==> src/rtl/booth_divider_seq_pkg.sv <==
// Shared definitions for the sequential restoring divider.
// - state_t   : control FSM state encoding (IDLE, RUN, FIN)
// - cnt_width : width of the iteration counter needed to hold the value w
package booth_divider_seq_pkg;

  typedef enum logic [1:0] {
    IDLE = 2'b00,
    RUN  = 2'b01,
    FIN  = 2'b10
  } state_t;

  function automatic int unsigned cnt_width(input int unsigned w);
    return $clog2(w + 1);
  endfunction

endpackage

==> src/rtl/booth_divider_seq_div_step.sv <==
// One restoring-division iteration, purely combinational.
// Ports:
//   a      : partial remainder A (W+1 bits)
//   q      : dividend low half / quotient being built (W bits)
//   d      : divisor (W bits)
//   a_next : A after shift and conditional subtract
//   q_next : Q after shift, with the new quotient bit in bit 0
module booth_divider_seq_div_step #(
  parameter int unsigned W = 3
) (
  input  logic [W:0]   a,
  input  logic [W-1:0] q,
  input  logic [W-1:0] d,
  output logic [W:0]   a_next,
  output logic [W-1:0] q_next
);

  logic [W+1:0] a_sh;
  logic [W+1:0] t;

  // The shift is kept one bit wider than A so the subtract sign is exact even
  // if A[W] were set; with A < D it always matches the W+1-bit sign bit.
  always_comb begin
    a_sh   = {a, q[W-1]};
    t      = a_sh - {2'b00, d};
    q_next = q << 1;
    if (!t[W+1]) begin
      a_next    = t[W:0];
      q_next[0] = 1'b1;
    end else begin
      a_next    = a_sh[W:0];
    end
  end

endmodule

==> src/rtl/booth_divider_seq.sv <==
// Sequential unsigned restoring divider: 2W-bit dividend / W-bit divisor,
// W iteration cycles, with start/done handshake.
// Ports:
//   clk, reset          : rising-edge clock, synchronous active-high reset
//   start               : request, sampled only in IDLE with dividend/divisor
//   dividend, divisor   : unsigned operands
//   busy                : high whenever the FSM is not in IDLE
//   done                : one-cycle pulse; results valid from this cycle
//   quotient, remainder : registered results, held until the next completion
//   ovf                 : quotient does not fit W bits, or divide-by-zero
module booth_divider_seq
  import booth_divider_seq_pkg::*;
#(
  parameter int unsigned W = 3
) (
  input  logic           clk,
  input  logic           reset,
  input  logic           start,
  input  logic [2*W-1:0] dividend,
  input  logic [W-1:0]   divisor,
  output logic           busy,
  output logic           done,
  output logic [W-1:0]   quotient,
  output logic [W-1:0]   remainder,
  output logic           ovf
);

  localparam int unsigned CW = cnt_width(W);

  state_t        state, state_next;
  logic [W:0]    a_r;
  logic [W-1:0]  q_r;
  logic [W-1:0]  d_r;
  logic [CW-1:0] cnt;

  logic [W:0]    a_step;
  logic [W-1:0]  q_step;
  logic          ovf_in;
  logic          load;
  logic          ovf_load;
  logic          last;

  booth_divider_seq_div_step #(.W(W)) u_step (
    .a      (a_r),
    .q      (q_r),
    .d      (d_r),
    .a_next (a_step),
    .q_next (q_step)
  );

  // High half >= divisor means the quotient needs more than W bits; this
  // also catches divisor == 0.
  always_comb begin
    state_next = state;
    load       = 1'b0;
    ovf_load   = 1'b0;
    last       = 1'b0;
    ovf_in     = (dividend[2*W-1:W] >= divisor);
    case (state)
      IDLE: begin
        if (start) begin
          if (ovf_in) begin
            ovf_load   = 1'b1;
            state_next = FIN;
          end else begin
            load       = 1'b1;
            state_next = RUN;
          end
        end
      end
      RUN: begin
        if (cnt == CW'(1)) begin
          last       = 1'b1;
          state_next = FIN;
        end
      end
      FIN:     state_next = IDLE;
      default: state_next = IDLE;
    endcase
  end

  always_comb begin
    busy = (state != IDLE);
    done = (state == FIN);
  end

  always_ff @(posedge clk) begin
    if (reset) begin
      state <= IDLE;
    end else begin
      state <= state_next;
    end
  end

  always_ff @(posedge clk) begin
    if (reset) begin
      a_r       <= '0;
      q_r       <= '0;
      d_r       <= '0;
      cnt       <= '0;
      quotient  <= '0;
      remainder <= '0;
      ovf       <= 1'b0;
    end else begin
      if (load) begin
        a_r <= {1'b0, dividend[2*W-1:W]};
        q_r <= dividend[W-1:0];
        d_r <= divisor;
        cnt <= CW'(W);
      end else if (state == RUN) begin
        a_r <= a_step;
        q_r <= q_step;
        cnt <= cnt - CW'(1);
      end

      // Results only move on completion, never on start acceptance.
      if (ovf_load) begin
        ovf       <= 1'b1;
        quotient  <= '1;
        remainder <= '0;
      end else if (last) begin
        ovf       <= 1'b0;
        quotient  <= q_step;
        remainder <= a_step[W-1:0];
      end
    end
  end

endmodule

==> config.mk <==
export PLATFORM = ihp-sg13g2
export DESIGN_NAME = booth_divider_seq
export DESIGN_NICKNAME = d
export VERILOG_FILES = /design/src/rtl/booth_divider_seq_pkg.sv /design/src/rtl/booth_divider_seq_div_step.sv /design/src/rtl/booth_divider_seq.sv
export SDC_FILE = /design/constraint.sdc
export NUM_CORES = 1
export LEC_CHECK = 0
export ABC_AREA = 1
export BUFFER_PORTS_ARGS = -buffer_cell sg13g2_buf_4
export CAP_MARGIN = 0
export CORE_UTILIZATION = 40
export DETAILED_ROUTE_END_ITERATION = 12
export GPL_TIMING_DRIVEN = 0
export RECOVER_POWER = 50
export SLEW_MARGIN = 15
export SYNTH_ARGS = -nofsm -noshare
export SYNTH_HDL_FRONTEND = slang
export SYNTH_SLANG_ARGS = --single-unit
==> constraint.sdc <==
create_clock -name clk -period 2.4 [get_ports clk]
set_clock_uncertainty 0.05 [all_clocks]
set_input_delay 0.24 -clock clk [delete_from_list [all_inputs] [get_ports clk]]
set_output_delay 0.24 -clock clk [all_outputs]
set_load 0.005 [all_outputs]
==> results of run 1 <==
[power groups by stage]
stage | Clock [mW] | Sequential (mW) | Combinational (mW)
2_1_floorplan | 0 | 0.523 | 0.101
4_1_cts | 0.169 | 0.520 | 0.146
3_5_place_dp | 0 | 0.526 | 0.146
5_1_grt | 0.183 | 0.521 | 0.159
6_report | 0.164 | 0.519 | 0.142
3_3_place_gp | 0 | 0.525 | 0.142
[synth_stat cells, types with 2 or more instances]
master	n
sg13g2_a21oi_1	20
sg13g2_a21oi_2	2
sg13g2_a22oi_1	6
sg13g2_buf_1	2
sg13g2_dfrbpq_1	21
sg13g2_inv_1	11
sg13g2_inv_2	2
sg13g2_inv_4	3
sg13g2_nand2_1	17
sg13g2_nand2_2	8
sg13g2_nand2b_1	6
sg13g2_nand3_1	6
sg13g2_nor2_1	8
sg13g2_nor2_2	4
sg13g2_nor2b_1	3
sg13g2_nor2b_2	2
sg13g2_o21ai_1	8
sg13g2_xnor2_1	3
[sequential cells by signal, summed over array words and instances (netlist names)]
name / flops
cnt: 2
state: 2
quotient: 3
ovf: 1
d_r: 3
q_r: 3
remainder: 3
a_r: 4
[per-layer routing]
metal,global-route usage (%),vias to the layer above,share of wire (%)
Metal1,-,554,-
Metal2,13.00,421,56
Metal3,7.496,12,43
Metal4,0,2,0.99
Metal5,0,-,0.026
[stage by stage]
stage,util [%],instances
floorplan,-,160
global placement,51.55,179
CTS,53.94,191
finish,53.64,191
global route,53.64,191
detailed placement,52.13,183
[area by class of cell]
cell class,count,area [µm²],area share (%)
Sequential cell,21,1029,38.89
Multi-Input combinational cell,97,909.0,34.36
Timing Repair Buffer,23,304.8,11.52
Tie cell,21,152.4,5.761
Inverter,16,101.6,3.841
Clock buffer,5,72.58,2.743
Buffer,5,59.88,2.263
Clock inverter,3,16.33,0.6173
[worst min path at each step]
stage	slack, ns	to	cells after the start
2_1_floorplan	0.23	d_r[0]	2
3_3_place_gp	0.25	ovf	2
3_5_place_dp	0.26	ovf	2
4_1_cts	0.18	d_r[1]	3
5_1_grt	0.18	d_r[1]	3
6_report	0.18	d_r[1]	3
[critical path: stages, from the launching register on]
cell and delay (ns):
sg13g2_dfrbpq_1 0.20, sg13g2_inv_2 0.03, sg13g2_nor2_1 0.09, sg13g2_buf_1 0.20
sg13g2_inv_1 0.16, sg13g2_nor2_1 0.13, sg13g2_buf_4 0.13, sg13g2_buf_1 0.16
sg13g2_nand2b_1 0.09, sg13g2_o21ai_1 0.05, sg13g2_a21oi_1 0.08
[cell families after synthesis]
kind of cell | synth area share, %
other cells | 0.3422
xor+xnor | 2.738
flops | 48.51
buf+inv | 7.956
simple gates | 24.04
compound gates | 16.42
==> impl_metrics.yaml, run 1 <==
run:
  drv.max_cap_violation_count: 0
floorplanning:
  start_util_pct: 43.01
  row_count: 18
  die_h_um: 107.8
  die-area_um2: 11630
  nWellTaps: 0
  core_um2: 4932
  die_width_um: 107.8
  ioPinCount: 21
synthesis:
  synth_cell_type_count: 26
  ys_top_cells_by_area: "sg13g2_dfrbpq_1, sg13g2_a21oi_1, sg13g2_nand2_1"
  synth_top_cell_area_share_pct: 48.51
  synth_seq_cells: 21
  synthesized_area_per_cell_um2: 15.15
  sequential_share_of_the_synthesized_area_pct: 48.51
  largest_area_contributor_in_the_netlist: "sg13g2_dfrbpq_1"
  syn_area_um2: 2121
  dominantRegCellSynth: "sg13g2_dfrbpq_1"
  synth_warnings: 1
  synthesized_instance_count: 140
detailed_routing:
  drt_first_pass_iters: 4
  detail_route.drc_violations: 0
  metal3_length_um: 1638
  ant_nets: 0
  via_count: 989
  detail_route.vias_per_cell: 5.178
  drt-total-wl_um: 3847
  detail_route.wirelength.metal2_um: 2168
  drtIter0Drc: 37
  metal4_length_um: 38
  drt-wirelength-per-cell_um: 20.14
power:
  cellLeakagePower_nw: 150.7
  p_switching_uw: 173.2
  power.switching_fraction_pct: 20.99
  pwr-share-seq_pct: 62.9
  internal_power_uw: 652.0
  share_clk_of_total_power_pct: 19.9
  power_per_cell_area_nw_per_um2: 312.0
  total_power_uw: 825.4
  combPwrFrac_pct: 17.2
  vdd_ir_drop_max_mv: 2.604
clocking:
  ctsHoldBuffers: 0
  postCtsSetupRepairBufs: 0
  insertion_delay_ns: 0.19
  cts_resized: 0
  clock_tree.root_cell: "sg13g2_buf_4"
  cts.sinks: 21
  clock_path_buffers: 2
  cts_tree: "built"
  cts_max_level: 2
  path_clk_slew_ns: 0.05
  cts_buffers: 5
hold_path:
  launch_instance_of_the_worst_min_delay_path: "divisor[1]"
  holdCritPathClass: "input port to flip-flop"
global_route:
  globalRoute.totalOverflow: 0
  global_route.usage.total_pct: 4.958
  antenna_found_initial: 0
  grt_pass1_vias: 1025
  grt_pass1_wl_um: 6076
  grt_start_max_net_pins: 9
final_layout:
  antenna_cells_inserted: 0
  finish.net_count: 202
  fraction_of_layout_cells_with_a_size_suffix_above_1_pct: 18.85
  n_fill_cell: 303
  area_growth_syn_to_layout_pct: 24.72
  most-common-layout-cells: "sg13g2_dfrbpq_1, sg13g2_tiehi, sg13g2_a21oi_1"
  postLayoutCellArea_um2: 2645
worst_setup_path:
  crit_type: "flip-flop to flip-flop"
  critPathCaptureType: "flip-flop"
  r2r_end: "quotient[2]"
  timing.critical_path.arrival_ns: 1.51
  path_max_fanout: 8
  reg2reg_setup_slack_ns: 0.91
  critical_path_startpoint: "state[0]"
  worst_r2r_startpoint: "state[0]"
  reg2reg_depth: 10
  required_ns: 2.42
  crit_path_end: "quotient[2]"
  critical_path.startpoint_type: "flip-flop"
sta:
  fin_ws_ns: 0.9087
  worst_slew_margin_rel_pct: 92.48
  period_utilization_post_route_pct: 62.14
  setup_failing_eps_final: 0
  finalMaxSlewViolations: 0
  worst_pin_slew_ns: 0.1886
  rsz0062_at_grt: "no"
  finalCriticalPeriod_ns: 1.491
  whs_ns: 0.1840
  timing.final.hold_violations: 0
  drv_fanout: 0
  clock.fmax_ghz: 0.6705
  setup_total_negative_slack_ns: 0
placement:
  dpl_worst_slack_ns: 0.9919
  dpl_cell_area_um2: 2571
  buffer_ports.inserted: 19
  globalplace.congestion: 0.4715
  dp_hpwl_um: 3136
status:
  status: "finished clean"
Note: power is estimated with default switching activity, not from simulation.
==> inputs of run 2 (changes only) <==
Settings changed: ABC_AREA 1 to 0.
Clock period 2.4 ns to 1.5 ns, I/O delays scaled along.
==> run 2 against run 1 <==
Register-to-register slack got worse by 0.72 ns; power is 54% higher; first-iteration DRC count grew 54%; final area rose by 7.9%; critical path depth down 2; synthesized cell count rose by 11%; routed wire length grew 13%; critical endpoint is now a_r[2]; largest cell class is now multi-input gates.
==> impl_metrics.yaml, run 2 <==
clocking:
  cts_max_level: 2
  cts_tree: "built"
  ctsHoldBuffers: 0
  cts.sinks: 21
  insertion_delay_ns: 0.19
  clock_tree.root_cell: "sg13g2_buf_4"
  clock_path_buffers: 2
  path_clk_slew_ns: 0.05
  cts_buffers: 5
worst_setup_path:
  reg2reg_depth: 8
  timing.critical_path.arrival_ns: 1.33
  path_max_fanout: 8
  critical_path.startpoint_type: "flip-flop"
  crit_type: "flip-flop to flip-flop"
  required_ns: 1.51
  critPathCaptureType: "flip-flop"
global_route:
  grt_pass1_vias: 1166
  antenna_found_initial: 0
  global_route.usage.total_pct: 5.296
  grt_start_max_net_pins: 9
  globalRoute.totalOverflow: 0
  grt_pass1_wl_um: 7200
sta:
  drv_fanout: 0
  rsz0062_at_grt: "no"
  timing.final.hold_violations: 0
  worst_slew_margin_rel_pct: 88.28
  worst_pin_slew_ns: 0.2939
  setup_total_negative_slack_ns: 0
  period_utilization_post_route_pct: 87.51
  finalCriticalPeriod_ns: 1.313
  clock.fmax_ghz: 0.7619
  finalMaxSlewViolations: 0
  setup_failing_eps_final: 0
  fin_ws_ns: 0.1874
floorplanning:
  start_util_pct: 42.44
  ioPinCount: 21
  core_um2: 5412
  row_count: 19
  die-area_um2: 12270
  die_h_um: 110.8
  die_width_um: 110.8
  nWellTaps: 0
final_layout:
  leading_cell_type_in_the_layout_fill_and_taps_excluded: "sg13g2_a21oi_1"
  largest_register_by_flop_count: "a_r"
  postLayoutCellArea_um2: 2854
  area_growth_syn_to_layout_pct: 24.25
  finish.net_count: 220
  n_fill_cell: 322
  antenna_cells_inserted: 0
  fraction_of_layout_cells_with_a_size_suffix_above_1_pct: 10.05
  largest_register_ff_count: 4
  post-route-util_pct: 52.73
  most-common-layout-cells: "sg13g2_a21oi_1, sg13g2_dfrbpq_1, sg13g2_tiehi"
power:
  power_per_cell_area_nw_per_um2: 446.0
  vdd_ir_drop_max_mv: 4.367
  cellLeakagePower_nw: 169.4
placement:
  dpl_worst_slack_ns: 0.1376
  buffer_ports.inserted: 19
  dp_hpwl_um: 3543
  globalplace.congestion: 0.4707
  dpl_cell_area_um2: 2747
detailed_routing:
  drt-wirelength-per-cell_um: 20.73
  via_count: 1170
  drt-total-wl_um: 4332
  detail_route.vias_per_cell: 5.598
  drtIter0Drc: 57
  detail_route.drc_violations: 0
  ant_nets: 0
  drt_first_pass_iters: 4
synthesis:
  post-synth-top-count-cell: "sg13g2_a21oi_1"
  synthesized_instance_count: 155
  synthesized_area_per_cell_um2: 14.82
  sequential_share_of_the_synthesized_area_pct: 44.79
  synth.top_cells.by_count: "sg13g2_a21oi_1, sg13g2_dfrbpq_1, sg13g2_nand2_1, sg13g2_nand2b_1, sg13g2_o21ai_1"
  synth_seq_cells: 21
  syn_area_um2: 2297
  largest_area_contributor_in_the_netlist: "sg13g2_dfrbpq_1"
  synth_cell_type_count: 28
  dominantRegCellSynth: "sg13g2_dfrbpq_1"
  ys_top_cells_by_area: "sg13g2_dfrbpq_1, sg13g2_a21oi_1, sg13g2_nand2b_1"
  synth_warnings: 1
  synth_top_cell_area_share_pct: 44.79
status:
  status: "finished clean"
hold_path:
  holdCritPathClass: "input port to flip-flop"
  holdPathStages: 3
run:
  drv.max_cap_violation_count: 0
## run 2: changes by cell type in the layout (fill, tap and decap cells not counted), sizes merged, moves of 4 or more
cell and delta:
inv -6, and2 +4, a21o +6, nand2 -9, nand2b +6
## run 2: layout make-up
type	count	area [µm²]	area share, %
Buffer	5	59.88	2.098
Clock buffer	5	72.58	2.543
Clock inverter	3	16.33	0.5722
Inverter	10	56.25	1.971
Multi-Input combinational cell	118	1141	39.99
Sequential cell	21	1029	36.05
Tie cell	21	152.4	5.340
Timing Repair Buffer	26	326.6	11.44
## run 2: critical path, cell delays in order (launching register included)
cell and delay (ns):
sg13g2_dfrbpq_1 0.20, sg13g2_or2_1 0.12, sg13g2_or2_1 0.11, sg13g2_nor3_2 0.15, sg13g2_buf_8 0.12, sg13g2_buf_1 0.17, sg13g2_and2_1 0.14, sg13g2_o21ai_1 0.08
sg13g2_o21ai_1 0.05
## run 2: cells by family after synthesis
family                 synth area share (%)
AND/OR/NAND/NOR                       25.91
multiplexers                         0.7899
buffers and inverters                 5.056
flip-flops                            44.79
other                                0.3160
XOR/XNOR                              2.528
AO/OA/AOI/OAI                         20.61
## run 2: stage by stage
stage	power, mW	hold slack, ns	cells
finish	1.273	0.07572	209
floorplan	0.9540	0.2058	175
detailed placement	1.026	0.2488	198
global route	1.331	0.06803	209
global placement	1.018	0.2367	194
CTS	1.283	0.07421	206
## run 2: worst paths after layout
kind / slack (ns) / end / start
worst max-delay path: 0.19 / a_r[2] / state[0]
worst min-delay path: 0.08 / q_r[0] / dividend[0]
worst max register to register: 0.19 / a_r[2] / state[0]
worst min register to register: 0.25 / remainder[2] / remainder[2]
## run 2: routing by layer
| layer | part of all wire (%) | up-vias | GRT usage [%] | wire [µm] |
|---|---|---|---|---|
| Metal1 | - | 637 | - | - |
| Metal2 | 61 | 508 | 14.76 | 2633 |
| Metal3 | 37 | 25 | 7.394 | 1602 |
| Metal4 | 2.2 | 0 | 0 | 96 |
| Metal5 | 0 | - | 0 | 0 |
## run 2: report_power, final
part	internal (mW)	total [mW]	switching [mW]
clock network	0.129	0.260	0.131
registers	0.807	0.826	0.0193
logic	0.0922	0.187	0.0946
total	1.03	1.27	0.245
## run 2: what timing repair did
action                                  CTS  global route
endpoints found under the setup margin    0             1
setup buffers                             0             3
resized for setup                         0             0
==> inputs of run 3 (changes only) <==
Settings changed: ABC_AREA 0 to 1.
==> run 3 against run 2 <==
Routed wire length fell by 11%; power rose by 4.1%; core utilization rose by 1.2 points; critical path type unchanged; combinational power rose by 23%; critical path depth rose by 2; first-iteration DRC count fell by 35%; register-to-register slack barely moved; global-route usage fell by 0.34 points; flip-flop and latch count did not move; final area fell by 6.7%.
==> impl_metrics.yaml, run 3 (same netlist as run 1, synthesis figures left out) <==
status:
  status: "finished clean"
power:
  total_power_mw: 1.324
  power_per_cell_area_nw_per_um2: 497.6
  p_switching_uw: 279.3
  share_clk_of_total_power_pct: 19.8
  cellLeakagePower_nw: 150.1
  combPwrFrac_pct: 17.4
  power.switching_fraction_pct: 21.09
  vdd_ir_drop_max_mv: 4.166
  pwr-share-seq_pct: 62.8
  internal_power_mw: 1.045
final_layout:
  n_fill_cell: 302
  most-common-layout-cells: "sg13g2_dfrbpq_1, sg13g2_tiehi, sg13g2_a21oi_1"
  finish.net_count: 202
  largest_register_by_flop_count: "a_r"
  area_growth_syn_to_layout_pct: 25.49
  antenna_cells_inserted: 0
  largest_register_ff_count: 4
  fraction_of_layout_cells_with_a_size_suffix_above_1_pct: 21.47
clocking:
  cts.sinks: 21
  clock_path_buffers: 2
  cts_buffers: 5
  clock_tree.root_cell: "sg13g2_buf_4"
  postCtsSetupRepairBufs: 0
  ctsHoldBuffers: 0
  insertion_delay_ns: 0.19
  cts_max_level: 2
  path_clk_slew_ns: 0.05
  cts_resized: 0
  cts_tree: "built"
sta:
  clock.fmax_ghz: 0.7568
  setup_failing_eps_final: 0
  finalCriticalPeriod_ns: 1.321
  worst_pin_slew_ns: 0.1875
  fin_ws_ns: 0.1787
  worst_slew_margin_rel_pct: 92.52
  drv_fanout: 0
  timing.final.hold_violations: 0
  period_utilization_post_route_pct: 88.08
  setup_total_negative_slack_ns: 0
  finalMaxSlewViolations: 0
  rsz0062_at_grt: "no"
global_route:
  grt_pass1_wl_um: 6076
  antenna_found_initial: 0
  grt_start_max_net_pins: 9
  globalRoute.totalOverflow: 0
  grt_pass1_vias: 1025
  global_route.usage.total_pct: 4.958
placement:
  dpl_worst_slack_ns: 0.1080
  dp_hpwl_um: 3136
  globalplace.congestion: 0.4715
  buffer_ports.inserted: 19
floorplanning:
  die_h_um: 107.8
  nWellTaps: 0
  ioPinCount: 21
  die-area_um2: 11630
  die_width_um: 107.8
  start_util_pct: 43.01
  row_count: 18
  core_um2: 4932
worst_setup_path:
  required_ns: 1.52
  cp_cell_sequence: "inv_2 > nor2_2 > buf_2 > inv_1 > nor2_2 > buf_4 > buf_1 > nand2b_1 > o21ai_1 > a21oi_1"
  critical_path_startpoint: "state[0]"
  worst_r2r_startpoint: "state[0]"
  timing.critical_path.arrival_ns: 1.34
  reg2reg_setup_slack_ns: 0.18
  path_max_fanout: 8
  crit_slowest_cell: "sg13g2_dfrbpq_1"
  critical_path.startpoint_type: "flip-flop"
  critPathCaptureType: "flip-flop"
  cell_with_the_most_instances_on_the_worst_path: "sg13g2_nor2_2"
  critical-path-max-stage-delay_ns: 0.20
  crit_type: "flip-flop to flip-flop"
detailed_routing:
  detail_route.drc_violations: 0
  drt_first_pass_iters: 4
  via_count: 985
  detail_route.vias_per_cell: 5.157
  drtIter0Drc: 37
  drt-wirelength-per-cell_um: 20.10
  drt-total-wl_um: 3840
  ant_nets: 0
run:
  drv.max_cap_violation_count: 0
hold_path:
  holdCritPathClass: "input port to flip-flop"
  launch_instance_of_the_worst_min_delay_path: "divisor[1]"
-- run 3: worst paths after layout --
check | endpoint | cells after the start
max | quotient[2] | 10
max reg2reg | quotient[2] | 10
min | d_r[1] | 3
min reg2reg | ovf | 2
-- run 3: routing by layer --
metal,wire length (µm),global-route usage [%],part of all wire (%)
Metal3,1631,7.496,42
Metal2,2192,13.00,57
Metal5,1,0,0.026
Metal4,14,0,0.36
-- run 3: through the flow --
step	hold WS, ns	instance area [µm²]	utilization [%]	std cells
after CTS	0.08754	2660	53.94	191
final	0.09444	2662	53.97	191
after global routing	0.09108	2662	53.97	191
after floorplan	0.2110	2266	-	160
after detailed placement	0.2580	2571	52.13	183
after global placement	0.2500	2542	51.55	179
-- run 3: area by class of cell --
cell class	count	area (µm²)	area share, %
Buffer	5	61.69	2.318
Clock buffer	5	72.58	2.727
Clock inverter	3	16.33	0.6135
Inverter	16	107.1	4.022
Multi-Input combinational cell	97	916.3	34.42
Sequential cell	21	1029	38.65
Tie cell	21	152.4	5.726
Timing Repair Buffer	23	306.6	11.52
-- run 3: power groups by stage --
stage                     clock, mW  sequential (mW)  combinational [mW]
after detailed placement          0            0.842               0.233
after CTS                     0.270            0.833               0.234
after global placement            0            0.841               0.227
after global routing          0.292            0.834               0.258
final                         0.263            0.831               0.230
after floorplan                   0            0.837               0.161
-- run 3: worst max-delay path: cells and delay by family, from the launching register on --
family | cells | cell delay, ns
buf+inv | 5 | 0.58
simple gates | 3 | 0.25
flops | 1 | 0.20
compound gates | 2 | 0.13
